**src/rtl/cursor_pkg.sv**
```systemverilog
// Shared types, widths and the clamp helper for the cursor position controller.
package cursor_pkg;

    localparam int CUR_W = 11;

    typedef enum logic [1:0] {
        IDLE   = 2'd0,
        HOLD   = 2'd1,
        REPEAT = 2'd2
    } rep_state_t;

    // Signed 12-bit compare so a negative candidate pins to lo instead of wrapping.
    function automatic logic [CUR_W-1:0] clamp_axis(
        input logic signed [CUR_W:0] value,
        input logic signed [CUR_W:0] lo,
        input logic signed [CUR_W:0] hi
    );
        if (value < lo) begin
            return lo[CUR_W-1:0];
        end else if (value > hi) begin
            return hi[CUR_W-1:0];
        end else begin
            return value[CUR_W-1:0];
        end
    endfunction

endpackage

```
**src/rtl/cursor_repeat_timer.sv**
```systemverilog
// Key auto-repeat FSM: decides on each frame_start whether the cursor takes a step.
module cursor_repeat_timer
    import cursor_pkg::*;
#(
    parameter int HOLD_FRAMES   = 15,
    parameter int REPEAT_FRAMES = 3
) (
    input  logic       clk,
    input  logic       reset,
    input  logic       frame_start,
    input  logic [3:0] dv,
    output logic       step_now
);

    localparam logic [1:0] ST_IDLE   = 2'(IDLE);
    localparam logic [1:0] ST_HOLD   = 2'(HOLD);
    localparam logic [1:0] ST_REPEAT = 2'(REPEAT);

    localparam int MAX_FRAMES = (HOLD_FRAMES > REPEAT_FRAMES) ? HOLD_FRAMES : REPEAT_FRAMES;
    localparam int CNT_W      = $clog2(MAX_FRAMES + 1);

    logic [1:0]       state, next_state;
    logic [CNT_W-1:0] cnt, next_cnt;
    logic [3:0]       pv;

    always_comb begin
        next_state = state;
        next_cnt   = cnt;
        step_now   = 1'b0;
        if (frame_start) begin
            case (state)
                ST_IDLE: begin
                    if (dv != 4'd0) begin
                        step_now   = 1'b1;
                        next_state = ST_HOLD;
                        next_cnt   = '0;
                    end
                end
                ST_HOLD: begin
                    if (dv == 4'd0) begin
                        next_state = ST_IDLE;
                        next_cnt   = '0;
                    end else if (dv != pv) begin
                        step_now = 1'b1;
                        next_cnt = '0;
                    end else if (cnt == CNT_W'(HOLD_FRAMES - 1)) begin
                        step_now   = 1'b1;
                        next_state = ST_REPEAT;
                        next_cnt   = '0;
                    end else begin
                        next_cnt = cnt + CNT_W'(1);
                    end
                end
                ST_REPEAT: begin
                    if (dv == 4'd0) begin
                        next_state = ST_IDLE;
                        next_cnt   = '0;
                    end else if (dv != pv) begin
                        step_now   = 1'b1;
                        next_state = ST_HOLD;
                        next_cnt   = '0;
                    end else if (cnt == CNT_W'(REPEAT_FRAMES - 1)) begin
                        step_now = 1'b1;
                        next_cnt = '0;
                    end else begin
                        next_cnt = cnt + CNT_W'(1);
                    end
                end
                default: begin
                    next_state = ST_IDLE;
                    next_cnt   = '0;
                end
            endcase
        end
    end

    always_ff @(posedge clk or posedge reset) begin
        if (reset) begin
            state <= ST_IDLE;
            cnt   <= '0;
            pv    <= 4'd0;
        end else begin
            state <= next_state;
            cnt   <= next_cnt;
            if (frame_start) begin
                pv <= dv;
            end
        end
    end

endmodule

```
**src/rtl/cursor_position_ctrl.sv**
```systemverilog
// Cursor position for the VGA overlay: key auto-repeat plus absolute sets, clamped
// inside the border and committed only on frame_start.
module cursor_position_ctrl
    import cursor_pkg::*;
#(
    parameter int W             = 640,
    parameter int H             = 480,
    parameter int STEP          = 1,
    parameter int HOLD_FRAMES   = 15,
    parameter int REPEAT_FRAMES = 3
) (
    input  logic             clk,
    input  logic             reset,
    input  logic             frame_start,
    input  logic             dir_up,
    input  logic             dir_down,
    input  logic             dir_left,
    input  logic             dir_right,
    input  logic             set_valid,
    input  logic [CUR_W-1:0] set_x,
    input  logic [CUR_W-1:0] set_y,
    output logic             set_ready,
    output logic [CUR_W-1:0] cursorX,
    output logic [CUR_W-1:0] cursorY,
    output logic             moved
);

    localparam logic signed [CUR_W:0] X_MIN  = (CUR_W+1)'(2);
    localparam logic signed [CUR_W:0] X_MAX  = (CUR_W+1)'(W - 4);
    localparam logic signed [CUR_W:0] Y_MIN  = (CUR_W+1)'(2);
    localparam logic signed [CUR_W:0] Y_MAX  = (CUR_W+1)'(H - 2);
    localparam logic signed [CUR_W:0] STEP_S = (CUR_W+1)'(STEP);

    logic             go_right, go_left, go_down, go_up;
    logic [3:0]       dv;
    logic             step_now;
    logic signed [CUR_W:0] step_dx, step_dy;
    logic [CUR_W-1:0] step_x, step_y;
    logic [CUR_W-1:0] set_cx, set_cy;
    logic             pend_valid;
    logic [CUR_W-1:0] pend_x, pend_y;

    // Opposite keys cancel, so each axis contributes at most one active bit.
    assign go_right = dir_right & ~dir_left;
    assign go_left  = dir_left  & ~dir_right;
    assign go_down  = dir_down  & ~dir_up;
    assign go_up    = dir_up    & ~dir_down;
    assign dv       = {go_right, go_left, go_down, go_up};

    assign step_dx = go_right ? STEP_S : (go_left ? -STEP_S : '0);
    assign step_dy = go_down  ? STEP_S : (go_up   ? -STEP_S : '0);

    assign step_x = clamp_axis($signed({1'b0, cursorX}) + step_dx, X_MIN, X_MAX);
    assign step_y = clamp_axis($signed({1'b0, cursorY}) + step_dy, Y_MIN, Y_MAX);
    assign set_cx = clamp_axis($signed({1'b0, set_x}), X_MIN, X_MAX);
    assign set_cy = clamp_axis($signed({1'b0, set_y}), Y_MIN, Y_MAX);

    assign set_ready = ~frame_start;

    cursor_repeat_timer #(
        .HOLD_FRAMES  (HOLD_FRAMES),
        .REPEAT_FRAMES(REPEAT_FRAMES)
    ) u_timer (
        .clk        (clk),
        .reset      (reset),
        .frame_start(frame_start),
        .dv         (dv),
        .step_now   (step_now)
    );

    // A pending set wins over a step; the timer still advances either way.
    always_ff @(posedge clk or posedge reset) begin
        if (reset) begin
            cursorX    <= CUR_W'(W / 2);
            cursorY    <= CUR_W'(H / 2);
            moved      <= 1'b0;
            pend_valid <= 1'b0;
            pend_x     <= '0;
            pend_y     <= '0;
        end else begin
            moved <= 1'b0;
            if (set_valid && set_ready) begin
                pend_valid <= 1'b1;
                pend_x     <= set_cx;
                pend_y     <= set_cy;
            end
            if (frame_start) begin
                if (pend_valid) begin
                    cursorX    <= pend_x;
                    cursorY    <= pend_y;
                    pend_valid <= 1'b0;
                    moved      <= (pend_x != cursorX) || (pend_y != cursorY);
                end else if (step_now) begin
                    cursorX <= step_x;
                    cursorY <= step_y;
                    moved   <= (step_x != cursorX) || (step_y != cursorY);
                end
            end
        end
    end

endmodule

```
**config.mk**
```make
export PLATFORM = asap7
export DESIGN_NAME = cursor_position_ctrl
export DESIGN_NICKNAME = d
export VERILOG_FILES = /design/src/rtl/cursor_pkg.sv /design/src/rtl/cursor_repeat_timer.sv /design/src/rtl/cursor_position_ctrl.sv
export SDC_FILE = /design/constraint.sdc
export NUM_CORES = 1
export LEC_CHECK = 0
export ABC_AREA = 1
export ABC_CLOCK_PERIOD_IN_PS = 505
export BUFFER_PORTS_ARGS = -buffer_cell BUFx2_ASAP7_75t_R
export CAP_MARGIN = 20
export CORE_ASPECT_RATIO = 0.9
export CORE_UTILIZATION = 55
export CORNER = BC
export DETAILED_ROUTE_END_ITERATION = 8
export PLACE_DENSITY = 0.75
export SLEW_MARGIN = 20
export SYNTH_ARGS = -nofsm -noshare
export SYNTH_HDL_FRONTEND = slang
export SYNTH_SLANG_ARGS = --single-unit
export TNS_END_PERCENT = 20
```
**constraint.sdc**
```tcl
# times in ps, capacitances in fF
create_clock -name clk -period 505 [get_ports clk]
set_input_delay 50.5 -clock clk [delete_from_list [all_inputs] [get_ports clk]]
set_output_delay 50.5 -clock clk [all_outputs]
set_load 3 [all_outputs]
```
After elaboration in Yosys (flattened, before gate mapping)
Index checks and enable logic that the tools add are counted.

storage, ports and cells
  bits of input ports = 30
  RAM bits = 0
  memories kept = 0
  word-level logic and storage cells = 98
  ROM bits = 0
  flip-flop bits (word level) = 56
  latch bits = 0

cells by class
  multiplexer cells = 46
  shifts and indexed selects = 0
  bitwise gates (word level) = 9
  $add $sub $neg = 3
  equal/unequal tests = 13
  magnitude comparators = 8
  divide/modulo/power cells = 0
  reductions and logical operators = 10
  $mul = 0

operators with widths
  kind                                                              count
  two-way mux 11 bit                                                12
  two-way mux 12 bit                                                4
  != test 11 bit                                                    4
  two-way mux 4 bit                                                 7
  adder 12 bit                                                      2
  < comparator 12 x 3 -> 1 bit (second input constant)              2
  < comparator 11 x 2 -> 1 bit (second input constant)              2
  two-way mux 1 bit                                                 14
  greater-than comparator 12 x 10 -> 1 bit (second input constant)  1
  greater-than comparator 12 x 11 -> 1 bit (second input constant)  1
  two-way mux 2 bit                                                 6
  case mux 4 bit (3 select lines)                                   1
  greater-than comparator 11 x 10 -> 1 bit (second input constant)  1
  greater-than comparator 11 x 9 -> 1 bit (second input constant)   1
  != test 3 x 1 -> 1 bit (second input constant)                    2
  case mux 2 bit (3 select lines)                                   1
  inverter 1 bit                                                    5
  AND reduction 5 bit                                               1
  adder 4 x 1 -> 4 bit (second input constant)                      1
  bitwise AND 1 bit                                                 4
  equality test 4 x 2 -> 1 bit (second input constant)              1
  equality test 4 bit (second input constant)                       1
  logical NOT 4 bit                                                 1
  != test 4 bit                                                     1
  other kinds (11)                                                  13

Logic depth before layout (Yosys ltp)
Gate-level depths: netlist (run 1).

  depth after elaboration = 13
  gate-level depth with buffers = 24

Hierarchy
A second synthesis (run 1) with hierarchy kept.

second synthesis, totals
  cells, all modules = 676
  area, all modules = 83.835 sq um

modules (own cells, without submodules)
  module                area an instance (sq um)  cells an instance  times used
  cursor_position_ctrl  71.311                    586                1
  cursor_repeat_timer   12.524                    90                 1

Least setup slack after synthesis (run 1)
OpenSTA, ideal clock, no wires.

  kind = input-to-reg
  from = input dir_down
  to = register moved
  required time = 490.1 ps
  stages on the path = 22
  data arrival time = 386.8 ps
  slack = 103.4 ps
  path through = BUFx6f -> INVx5 -> NAND2x2 -> BUFx6f -> AOI21x1 -> FAx1 -> NOR2x1 -> AOI21x1 -> XOR2x2 -> NOR2x1 -> NAND3x1 -> NOR2x1 -> AOI21x1 -> NAND2x2 -> INVx2 -> NAND2x1 -> XOR2x2 -> NAND2x1 -> NOR2x1 -> NAND2x1 -> OAI21x1 -> NAND2x2

on the way
  cells in the longest elaborated chain, start to end = 13
  elaborated cells between the ends (all ways) = 25

ends and longest elaborated chain
  item                                      line                        source
  start, declared                           cursor_position_ctrl.sv:16  input logic dir_down,
  inverter 1 bit                            cursor_position_ctrl.sv:47  assign go_up = dir_up & ~dir_down;
  bitwise AND 1 bit                         cursor_position_ctrl.sv:47
  two-way mux 12 bit (2 in a row)           cursor_position_ctrl.sv:51  assign step_dy = go_down ? STEP_S : (go_up ? -STEP_S : '0);
  adder 12 bit                              cursor_position_ctrl.sv:54  assign step_y = clamp_axis($signed({1'b0, cursorY}) + step_dy, Y_MIN, Y_MAX);
  greater-than comparator 12 x 10 -> 1 bit  cursor_pkg.sv:20            end else if (value > hi) begin
  two-way mux 11 bit                        cursor_pkg.sv:20
  two-way mux 11 bit                        cursor_pkg.sv:18            if (value < lo) begin
  != test 11 bit                            cursor_position_ctrl.sv:96  moved <= (step_x != cursorX) || (step_y != cursorY);
  logical OR 1 bit                          cursor_position_ctrl.sv:96
  two-way mux 1 bit *                       cursor_position_ctrl.sv:93  end else if (step_now) begin
  two-way mux 1 bit *                       cursor_position_ctrl.sv:88  if (pend_valid) begin
  two-way mux 1 bit *                       cursor_position_ctrl.sv:87  if (frame_start) begin
  end signal, assigned                      cursor_position_ctrl.sv:92  moved <= (pend_x != cursorX) || (pend_y != cursorY);
  end signal, assigned                      cursor_position_ctrl.sv:96
  end, declared                             cursor_position_ctrl.sv:25  output logic moved

Mark *: on every way between the ends. The rest lies on a longest branch, timed or not.
A chain may end at the register's enable or synchronous reset.

Worst setup path in the final report (run 1)
  from = input dir_right
  to = register moved

on the way
  cells in the longest elaborated chain, start to end = 13
  elaborated cells between the ends (all ways) = 25

ends and longest elaborated chain
  item                                      line                        source
  start, declared                           cursor_position_ctrl.sv:18  input logic dir_right,
  inverter 1 bit                            cursor_position_ctrl.sv:45  assign go_left = dir_left & ~dir_right;
  bitwise AND 1 bit                         cursor_position_ctrl.sv:45
  two-way mux 12 bit (2 in a row)           cursor_position_ctrl.sv:50  assign step_dx = go_right ? STEP_S : (go_left ? -STEP_S : '0);
  adder 12 bit                              cursor_position_ctrl.sv:53  assign step_x = clamp_axis($signed({1'b0, cursorX}) + step_dx, X_MIN, X_MAX);
  greater-than comparator 12 x 11 -> 1 bit  cursor_pkg.sv:20
  two-way mux 11 bit                        cursor_pkg.sv:20
  two-way mux 11 bit                        cursor_pkg.sv:18
  != test 11 bit                            cursor_position_ctrl.sv:96
  logical OR 1 bit                          cursor_position_ctrl.sv:96
  two-way mux 1 bit *                       cursor_position_ctrl.sv:93
  two-way mux 1 bit *                       cursor_position_ctrl.sv:88
  two-way mux 1 bit *                       cursor_position_ctrl.sv:87

Marked as above.

==> results of run 1 <==
[power by group through the flow]
stage / sequential (W) / combinational (W) / clock (W)
after global routing: 0.000271 / 0.00120 / 0.0000831
after global placement: 0.000269 / 0.00114 / 0
final: 0.000267 / 0.00115 / 0.0000777
after floorplan: 0.000236 / 0.00106 / 0
after CTS: 0.000266 / 0.00115 / 0.0000789
after detailed placement: 0.000271 / 0.00115 / 0
[worst max-delay path: cells and delay by family]
family	cells	cell delay [ps]
simple gates	14	219
compound gates	3	77
buf+inv	3	51
xor+xnor	1	22
[synthesized netlist by cell type, types with 2 or more instances]
cell / instances
AOI21x1: 33
XOR2x2: 56
NAND2x2: 8
NOR2x2: 6
AO32x1: 5
OAI21x1: 42
DFFASRHQNx1: 50
NAND3x1: 15
BUFx3: 4
XNOR2x2: 22
AO21x1: 54
NOR2x1: 66
OA22x2: 10
OR4x1: 7
NAND2x1: 66
INVx1: 79
AOI22x1: 4
NOR3x1: 4
AND4x1: 3
AND3x1: 14
XOR2x1: 3
BUFx6f: 5
OA21x2: 33
BUFx2: 16
AO22x1: 2
INVx2: 14
AND5x1: 4
AND2x2: 17
[worst min path at each step]
stage | startpoint | end
finish | set_y[0] | pend_y[0]
global route | set_y[0] | pend_y[0]
CTS | set_y[0] | pend_y[0]
detailed placement | pend_y[0] | pend_y[0]
global placement | pend_x[1] | pend_x[1]
floorplan | pend_y[0] | pend_y[0]
[metrics by stage]
stage / util [%] / setup WS [ps] / area [um^2]
global placement: 60.20 / 72.61 / 86.63
detailed placement: 60.20 / 64.93 / 86.63
CTS: 60.68 / 112.3 / 87.32
finish: 60.68 / 104.8 / 87.32
floorplan: - / 103.4 / 82.64
global route: 60.68 / 90.06 / 87.32
[cell type report]
type | count | area (um^2)
clock buffers | 5 | 0.5103
clock inverters | 2 | 0.1750
fillers | 788 | 56.59
inverters | 95 | 4.447
multi-input cells | 480 | 54.56
flip-flops and latches | 50 | 18.95
well taps | 84 | 2.449
tie cells | 53 | 2.318
repair buffers | 53 | 3.907
[flip-flops by register name, indices dropped and copies added (netlist names)]
| register | flops |
|---|---|
| moved | 1 |
| cursorY | 9 |
| cursorX | 10 |
| pend_valid | 1 |
| u_timer.state | 2 |
| pend_y | 9 |
| pend_x | 10 |
| u_timer.pv | 4 |
| u_timer.cnt | 4 |
[kinds of logic after synthesis]
| kind of cell | share of synthesized area (%) |
|---|---|
| and+or+nand+nor | 26.49 |
| AOI/OAI and AO/OA | 24.90 |
| buffers and inverters | 8.468 |
| xor gates and xnor gates | 16.21 |
| DFF | 23.57 |
| other | 0.1088 |
| adders and majority gates | 0.2539 |
[layer usage]
layer / vias up / GRT usage (%)
M2: 3163 / 26.94
M6: 0 / 0
M5: 0 / 2.000
M7: - / 0
M4: 32 / 1.839
M3: 289 / 19.11
M1: 2224 / -
==> run_results.csv, run 1 <==
group,metric,value,unit
run_status,status,"finished, final reports clean",
timing,skew,3.237,ps
worst_setup_path,startpoint,"dir_right",
floorplan,fp.dieArea,198.6,um^2
drt,avgRoutedWirePerCell,1.956,um
drt,drcViolationCount,0,
power,p_int,0.0007360,W
power,ir_drop,5.368,mV
clock_tree,htree_levels,2,
worst_setup_path,endpoint,"moved",
logic_synthesis,synth-seq-cells,50,
worst_setup_path,timing.rr.start,"cursorY[1]",
worst_setup_path,crit_fanout,23,
worst_setup_path,cpMaxStageDelayCell,"AOI21x1",
floorplan,die_w,14.75,um
global_route,grt_max_degree,30,
placed_design,portBuffers,50,
placed_design,dp_hpwl,1328,um
worst_setup_path,crit_path_end_kind,"register",
worst_setup_path,reg2reg_depth,17,
drt,routed_wirelength,1608,um
timing,post-route-period-util,79.25,%
logic_synthesis,syn_area_per_cell,0.1231,um^2
worst_setup_path,path_cells,"BUFx2, INVx3, NAND2x2, BUFx3, NOR2x1, AOI21x1, NOR2x2, NAND2x1, NAND2x1, NOR2x1, NOR2x1, NAND2x1, NOR3x1, AOI21x1, NAND2x1, XOR2x1, NAND2x1, NOR2x1, NAND2x1, OAI21x1, NAND2x2",
timing,fmax,2499,MHz
timing,setup_tns,0,ps
logic_synthesis,synth_top_area_cell,"DFFASRHQNx1",
worst_setup_path,critical_path_arrival,432,ps
worst_setup_path,worst-setup-path-type,"in2reg",
floorplan,start_util,55.88,%
global_route,overflow,0,
placed_design,placed_cells,815,
clock_tree,cts_buffer_depth,2,
power,swShare,50.81,%
logic_synthesis,synthArstFlopShare,100.0,%
worst_setup_path,cp_slowest_stage_delay,42,ps
floorplan,dieHeight,13.47,um
drt,drtAntennaViolNets,0,
timing,final_hold_viol_count,0,
drt,maxUsedRoutingLayer,"M5",
placed_design,place.gp.congestion,0.5811,
final_layout,layout_commonest_cell,"INVx1",
global_route,grt_first_pass_wirelength,2631,um
worst_hold_path,hp-class,"in2reg",
logic_synthesis,ys_seq_area_share,23.57,%
final_layout,fin_cells,822,
floorplan,ios,54,
drt,drt-m2-wl,703,um
clock_tree,cts_sinks,50,
clock_tree,cts_hold_buf,0,
drt,drtIter0Drc,99,
drt,via_count,5708,
logic_synthesis,ys_top_cells_by_area,"DFFASRHQNx1, XOR2x2, NAND2x1",
floorplan,rows,42,
worst_setup_path,worst_ep_required_time,537,ps
clock_tree,cts_buffers,5,
clock_tree,cts_tree,"built",
timing,rsz0062_at_grt,"false",
worst_hold_path,hold_depth,3,
final_layout,drive_above_1_share,31.17,%
logic_synthesis,yosysUniqueCellTypes,39,
power,seqPwrFrac,17.9,%
timing,finalCriticalPeriod,400.2,ps
clock_tree,cts.repair.resized,0,
clock_tree,cts_setup_buffers,0,
power,cellPowerDensity,17140,nW/um^2
logic_synthesis,yosys_warnings,1,
power,pwr-share-comb,76.9,%
clock_tree,clk_pin_slew,20,ps
final_layout,most-common-layout-cells,"INVx1, NOR2x1, NAND2x1, XOR2x2, AO21x1",
global_route,grtUsageTotal,10.21,%
final_layout,diodes,0,
logic_synthesis,netlist_instances,653,
logic_synthesis,synthFlopType,"DFFASRHQNx1",
global_route,grt_pass1_vias,5330,
timing,finalMaxSlewViolations,0,
floorplan,core_area,143.9,um^2
drt,m4_length,130,um
timing,max_slew_margin,35.72,%
worst_setup_path,startpoint_type,"input port",
timing,hold_ws,19.63,ps
power,clkPwrFrac,5.2,%
final_layout,synthToLayoutAreaGrowth,8.594,%
drt,wl_m3,741,um
logic_synthesis,yosys.area.top_type_share,23.57,%
clock_tree,ctsRootBufferMaster,"BUFx4",
worst_setup_path,crit_top_cell,"NAND2x1",
timing,tightest_slew,205.7,ps
final_layout,nets,769,
clock_tree,insertion_delay,45,ps
power,p_total,0.001497,W
power,leakagePower,49.43,nW
worst_setup_path,r2r_slack,110,ps
flow_run,maxCapViolCount,0,
drt,avgViaCountPerCell,6.944,
worst_setup_path,reg2reg_to,"moved",
timing,finalSetupViolations,0,
power,netSwitchingPower,0.0007605,W
logic_synthesis,synth_area,80.41,um^2
drt,drt_first_pass_iters,4,
Note: power is estimated with default switching activity, not from simulation.
==> run 2, diff against run 1 <==
Settings changed: ABC_AREA 1 to 0, ABC_CLOCK_PERIOD_IN_PS 505 to 350, PLACE_DENSITY 0.75 to 0.79.
Clock period 505 ps to 350 ps, I/O delays scaled along.
==> run 2 against run 1 <==
The run now ends with negative setup slack unresolved. Flip-flop and latch count is the same. Global-route usage is 0.55 points higher. Via count shrank 1.2%. Combinational power fell by 12%. Critical path depth decreased by 7. Sequential power up 19%. Setup slack lost 120 ps. Worst hold slack got worse by 17 ps. Routed wire length decreased by 4.5%. Synthesized cell count decreased by 18%. Utilization grew 3.7 points. Largest cell class unchanged. Highest routed layer unchanged.
==> run_results.csv, run 2 <==
group,metric,value,unit
power,ir_drop,4.889,mV
run_status,status,"finished, violations left",
final_layout,synthToLayoutAreaGrowth,15.55,%
logic_synthesis,synth-seq-cells,50,
placed_design,portBuffers,50,
clock_tree,cts_hold_buf,0,
drt,drt-m2-wl,573,um
clock_tree,cts_buffers,5,
drt,drcViolationCount,0,
final_layout,nets,691,
floorplan,core_area,124.0,um^2
worst_setup_path,critical_path_arrival,407,ps
worst_hold_path,hold_depth,3,
worst_setup_path,crit_fanout,4,
global_route,grt_max_degree,30,
timing,finalMaxSlewViolations,0,
clock_tree,clk_pin_slew,22,ps
logic_synthesis,yosysUniqueCellTypes,46,
worst_setup_path,worst_ep_required_time,393,ps
clock_tree,cts.repair.resized,0,
drt,drt_first_pass_iters,4,
worst_setup_path,crit_path_end_kind,"register",
drt,drtIter0Drc,123,
placed_design,dp_hpwl,1243,um
timing,fmax,2751,MHz
drt,wl_m3,737,um
clock_tree,insertion_delay,45,ps
floorplan,dieHeight,12.63,um
power,cellPowerDensity,18030,nW/um^2
floorplan,fp.dieArea,174.4,um^2
power,p_int,0.0008152,W
global_route,grtUsageTotal,10.76,%
worst_setup_path,worst-path-stages,14,
drt,maxUsedRoutingLayer,"M5",
global_route,grt_pass1_vias,5097,
worst_setup_path,startpoint_type,"register",
drt,avgViaCountPerCell,7.633,
drt,drtAntennaViolNets,0,
logic_synthesis,yosys.area.top_type_share,27.46,%
flow_run,maxCapViolCount,0,
clock_tree,ctsRootBufferMaster,"BUFx4",
timing,rsz0062_at_grt,"true",
timing,final_hold_viol_count,0,
worst_setup_path,path_cells,"INVx2, AND2x4, FAx1, NOR3x1, OA211x2, AO32x1, XNOR2x1, OR5x1, OA33x2, OA211x2, AND2x4, XNOR2x1, OR4x1, OA31x2",
drt,routed_wirelength,1535,um
logic_synthesis,netlist_instances,536,
worst_setup_path,path_buf_inv,1,
logic_synthesis,ys_seq_area_share,27.46,%
clock_tree,htree_levels,2,
worst_setup_path,cp_slowest_stage_delay,48,ps
logic_synthesis,yosysMostFrequentCell,"DFFASRHQNx1",
power,leakagePower,46.93,nW
final_layout,layout_commonest_cell,"BUFx3",
final_layout,diodes,0,
power,netSwitchingPower,0.0006228,W
logic_synthesis,yosys_warnings,1,
floorplan,die_w,13.81,um
final_layout,fill_cells,663,
timing,finalCriticalPeriod,363.5,ps
run_status,violations,"negative setup slack",
timing,post-route-worst-setup-slack,-13.51,ps
logic_synthesis,synth_area,69.02,um^2
logic_synthesis,ys_top_cells_by_area,"DFFASRHQNx1, XNOR2x2, XOR2x2",
timing,tightest_slew,159.6,ps
final_layout,top_regs,"cursorX (10), pend_x (10)",
power,p_total,0.001438,W
global_route,grt_first_pass_wirelength,2490,um
logic_synthesis,synth_common_cells,"DFFASRHQNx1, INVx1, AO21x1",
floorplan,ios,54,
global_route,overflow,0,
logic_synthesis,synthArstFlopShare,100.0,%
timing,post-route-period-util,103.9,%
worst_setup_path,reg2reg_depth,14,
power,pwr-share-comb,69.9,%
drt,via_count,5641,
logic_synthesis,synth_top_area_cell,"DFFASRHQNx1",
timing,skew,2.749,ps
logic_synthesis,synthFlopType,"DFFASRHQNx1",
timing,finalSetupViolations,2,
clock_tree,cts_sinks,50,
worst_setup_path,worst-setup-path-type,"reg2reg",
power,swShare,43.31,%
clock_tree,cts_tree,"built",
clock_tree,cts_buffer_depth,2,
final_layout,most-common-layout-cells,"BUFx3, DFFASRHQNx1, TIEHIx1, BUFx2, INVx1",
floorplan,rows,39,
power,seqPwrFrac,22.2,%
timing,max_slew_margin,50.13,%
drt,m4_length,201,um
worst_setup_path,path_delay_family,"compound AO/OA/AOI/OAI gates",
placed_design,place.gp.congestion,0.5860,
drt,avgRoutedWirePerCell,2.077,um
worst_hold_path,hp-class,"in2reg",
worst_setup_path,cpMaxStageDelayCell,"DFFASRHQNx1",
logic_synthesis,syn_area_per_cell,0.1288,um^2
placed_design,dpl_worst_slack,-37.26,ps
floorplan,start_util,55.68,%
final_layout,drive_above_1_share,38.88,%
power,clkPwrFrac,7.9,%
## run 2: cell types whose count changed after synthesis, sizes merged, moves of 27 or more
cell / before / now
INV: 95 / 56
OR3: 1 / 28
XOR2: 59 / 22
NOR2: 72 / 16
NAND2: 74 / 30
OAI21: 42 / 7
## run 2: final timing paths
path / from / endpoint / slack [ps]
worst max-delay path: cursorY[0] / moved / -14
worst min-delay path: set_y[2] / pend_y[2] / 2
worst max register to register: cursorY[0] / moved / -14
worst min register to register: pend_y[3] / pend_y[3] / 44
max in group asynchronous: reset / pend_x[9] / 250
min in group asynchronous: reset / pend_x[3] / 27
## run 2: per-stage QoR
stage / TNS (ps) / hold WS (ps) / utilization [%] / instance area [um^2] / cells
6_report: -17.46 / 2.410 / 64.34 / 79.75 / 739
5_1_grt: -37.60 / 1.624 / 64.34 / 79.75 / 739
4_1_cts: -13.90 / 1.665 / 64.34 / 79.75 / 739
3_5_place_dp: -115.6 / 43.68 / 63.66 / 78.91 / 730
3_3_place_gp: -74.89 / 43.37 / 63.66 / 78.91 / 730
2_1_floorplan: -94.87 / 36.85 / - / 71.40 / 587
## run 2: layout make-up
type,instances,area (um^2),share of cell area [%]
inverters,56,2.566,3.218
clock buffers,5,0.5103,0.6399
multi-input cells,389,44.37,55.63
flip-flops and latches,50,18.95,23.77
tie cells,53,2.318,2.907
well taps,78,2.274,2.852
clock inverters,3,0.2479,0.3108
repair buffers,105,8.515,10.68
## run 2: cells by family after synthesis
| logic type | count (synthesis) | share of synthesized area [%] |
|---|---|---|
| and+or+nand+nor | 177 | 24.59 |
| buffers and inverters | 95 | 8.217 |
| AOI/OAI and AO/OA | 155 | 26.19 |
| xor gates and xnor gates | 56 | 13.12 |
| other | 2 | 0.1267 |
| adders and majority gates | 1 | 0.2957 |
| DFF | 50 | 27.46 |
## run 2: what timing repair did
item / CTS / global route
setup buffers: 1 / 0
gates cloned: 0 / 0
pin swaps: 1 / 1
setup endpoints to repair: 3 / 3
## run 2: worst register-to-register path: cells and delay by family (launching register included)
family	cells	stage delay, ps
DFF	1	48
xor gates and xnor gates	2	34
buffers and inverters	1	9
adders and majority gates	1	26
and+or+nand+nor	5	106
AOI/OAI and AO/OA	5	140
## run 2: routing by layer
layer | GRT usage [%] | up-vias
M7 | 0 | -
M6 | 0 | 0
M5 | 1.719 | 0
M4 | 2.578 | 29
M3 | 21.07 | 434
M2 | 27.17 | 3086
M1 | - | 2092
## run 2: power groups by stage
stage | registers [W] | clock network, W | logic [W]
global placement | 0.000322 | 0 | 0.000985
detailed placement | 0.000324 | 0 | 0.000994
global route | 0.000323 | 0.000121 | 0.00104
floorplan | 0.000273 | 0 | 0.000842
CTS | 0.000318 | 0.000116 | 0.000999
finish | 0.000319 | 0.000113 | 0.00101
==> run 3, diff against run 2 <==
Settings changed: MAX_ROUTING_LAYER set to M5.
==> run 3 against run 2 <==
The run still ends with negative setup slack unresolved. Sequential share of layout area fell by 0.069 points. Sequential power is essentially flat. Critical path depth stayed put. Highest routed layer unchanged. First-iteration DRC count grew 20%. Total power increased by 0.47%. Worst hold slack got worse by 0.21 ps. Global-route usage up 3.4 points. Largest power group unchanged. Utilization is 0.19 points higher. Setup slack better by 0.23 ps. Flip-flop and latch count unchanged. Design area up 0.29%.
==> run_results.csv, run 3 (synthesis results as in run 2) <==
group,metric,value,unit
clock_tree,cts_hold_buf,0,
flow_run,maxCapViolCount,0,
final_layout,top_regs,"cursorX (10), pend_x (10)",
floorplan,rows,39,
final_layout,synthToLayoutAreaGrowth,15.88,%
clock_tree,cts_tree,"built",
floorplan,die_w,13.81,um
run_status,status,"finished, violations left",
worst_setup_path,worst_ep_required_time,393,ps
global_route,grt_first_pass_wirelength,2509,um
clock_tree,cts_buffers,5,
worst_setup_path,cp_slowest_stage_delay,48,ps
global_route,overflow,0,
power,ir_drop,4.918,mV
final_layout,diodes,0,
worst_setup_path,crit_fanout,4,
global_route,grtUsageTotal,14.11,%
timing,rsz0062_at_grt,"true",
drt,avgViaCountPerCell,7.541,
worst_setup_path,cpMaxStageDelayCell,"DFFASRHQNx1",
timing,post-route-period-util,103.8,%
worst_setup_path,worst-setup-path-type,"reg2reg",
worst_setup_path,critical_path_arrival,407,ps
worst_hold_path,hp-class,"in2reg",
global_route,grt_max_degree,30,
final_layout,final_area,79.99,um^2
floorplan,start_util,55.68,%
timing,max_slew_margin,50.11,%
power,leakagePower,47.21,nW
placed_design,dpl_worst_slack,-37.48,ps
final_layout,drive_above_1_share,39.06,%
timing,skew,2.727,ps
floorplan,dieHeight,12.63,um
timing,finalCriticalPeriod,363.3,ps
floorplan,fp.dieArea,174.4,um^2
final_layout,nets,693,
drt,avgRoutedWirePerCell,2.081,um
run_status,violations,"negative setup slack",
drt,drtAntennaViolNets,0,
timing,fmax,2753,MHz
drt,drtIter0Drc,148,
placed_design,postPlaceCellArea,78.91,um^2
drt,via_count,5588,
clock_tree,htree_levels,2,
worst_setup_path,path_cells,"INVx2, AND2x4, FAx1, NOR3x1, OA211x2, AO32x1, XNOR2x1, OR5x1, OA33x2, OA211x2, AND2x4, XNOR2x1, OR4x1, OA31x2",
timing,finalMaxSlewViolations,0,
final_layout,layout_commonest_cell,"BUFx3",
worst_setup_path,startpoint_type,"register",
drt,drcViolationCount,0,
timing,hold_ws,2.201,ps
clock_tree,insertion_delay,45,ps
timing,post-route-worst-setup-slack,-13.28,ps
final_layout,most-common-layout-cells,"BUFx3, DFFASRHQNx1, TIEHIx1, BUFx2, INVx1",
floorplan,core_area,124.0,um^2
placed_design,place.gp.congestion,0.6679,
final_layout,fill_cells,660,
placed_design,portBuffers,50,
clock_tree,cts_sinks,50,
drt,drt_first_pass_iters,5,
timing,final_hold_viol_count,0,
clock_tree,cts_buffer_depth,2,
floorplan,ios,54,
clock_tree,clk_pin_slew,22,ps
global_route,grt_pass1_vias,5139,
power,cellPowerDensity,18060,nW/um^2
clock_tree,ctsRootBufferMaster,"BUFx4",
worst_setup_path,crit_path_end_kind,"register",
timing,tightest_slew,159.7,ps
drt,routed_wirelength,1542,um
timing,finalSetupViolations,2,
placed_design,dp_hpwl,1249,um
[run 3: changes by cell type in the layout (fill, tap and decap cells not counted)]
| cell | previous run | this run |
|---|---|---|
| AND2x2 | 20 | 19 |
| AND2x4 | 3 | 4 |
| BUFx3 | 54 | 56 |
[run 3: report_power, final]
group | internal, W | switching, W
logic | 0.000540 | 0.000473
clock network | 0.0000401 | 0.0000736
registers | 0.000241 | 0.0000780
total | 0.000821 | 0.000624
[run 3: cell type report]
type | instances | area [um^2] | area share (%)
multi-input cells | 389 | 44.43 | 55.54
inverters | 56 | 2.566 | 3.208
flip-flops and latches | 50 | 18.95 | 23.70
repair buffers | 107 | 8.690 | 10.86
well taps | 78 | 2.274 | 2.844
tie cells | 53 | 2.318 | 2.898
clock buffers | 5 | 0.5103 | 0.6380
clock inverters | 3 | 0.2479 | 0.3099
[run 3: through the flow]
stage	utilization, %	power [W]	TNS [ps]	instances
after floorplan	-	0.001115	-94.87	587
after global placement	63.66	0.001307	-75.52	730
after detailed placement	63.66	0.001318	-117.2	730
after CTS	64.48	0.001439	-12.50	741
after global routing	64.53	0.001490	-40.63	741
final	64.53	0.001445	-17.05	741
[run 3: path summary, 6_finish.rpt]
path | start | depth (start not counted) | to | slack, ps
setup / recovery | cursorY[0] | 14 | moved | -13
hold / removal | set_y[2] | 3 | pend_y[2] | 2
setup reg to reg | cursorY[0] | 14 | moved | -13
hold reg to reg | pend_y[3] | 1 | pend_y[3] | 44
max in group asynchronous | reset | 3 | pend_x[9] | 251
min in group asynchronous | reset | 2 | pend_x[3] | 26
[run 3: worst max-delay path, delay by kind of cell, from the launching register on]
family,cells,cell delay [ps]
compound gates,5,138
flops,1,48
buf+inv,1,9
xor+xnor,2,34
fa+ha+maj,1,22
simple gates,5,109
[run 3: routing by layer]
metal | GRT usage [%] | routed length [um] | vias to the layer above
M1 | - | - | 2100
M2 | 27.46 | 596 | 3050
M3 | 21.50 | 755 | 409
M4 | 1.967 | 168 | 29
M5 | 1.742 | 22 | 0
M6 | - | 0 | 0
M7 | - | 0 | -
[run 3: what timing repair did]
| item | 4_1_cts | 5_1_grt |
|---|---|---|
| pin swaps | 9 | 0 |
| cloned | 0 | 0 |
| endpoints found under the setup margin | 3 | 4 |
| setup buffers | 3 | 0 |
| endpoints found under the hold margin | 0 | 0 |
| gates resized for setup | 0 | 1 |
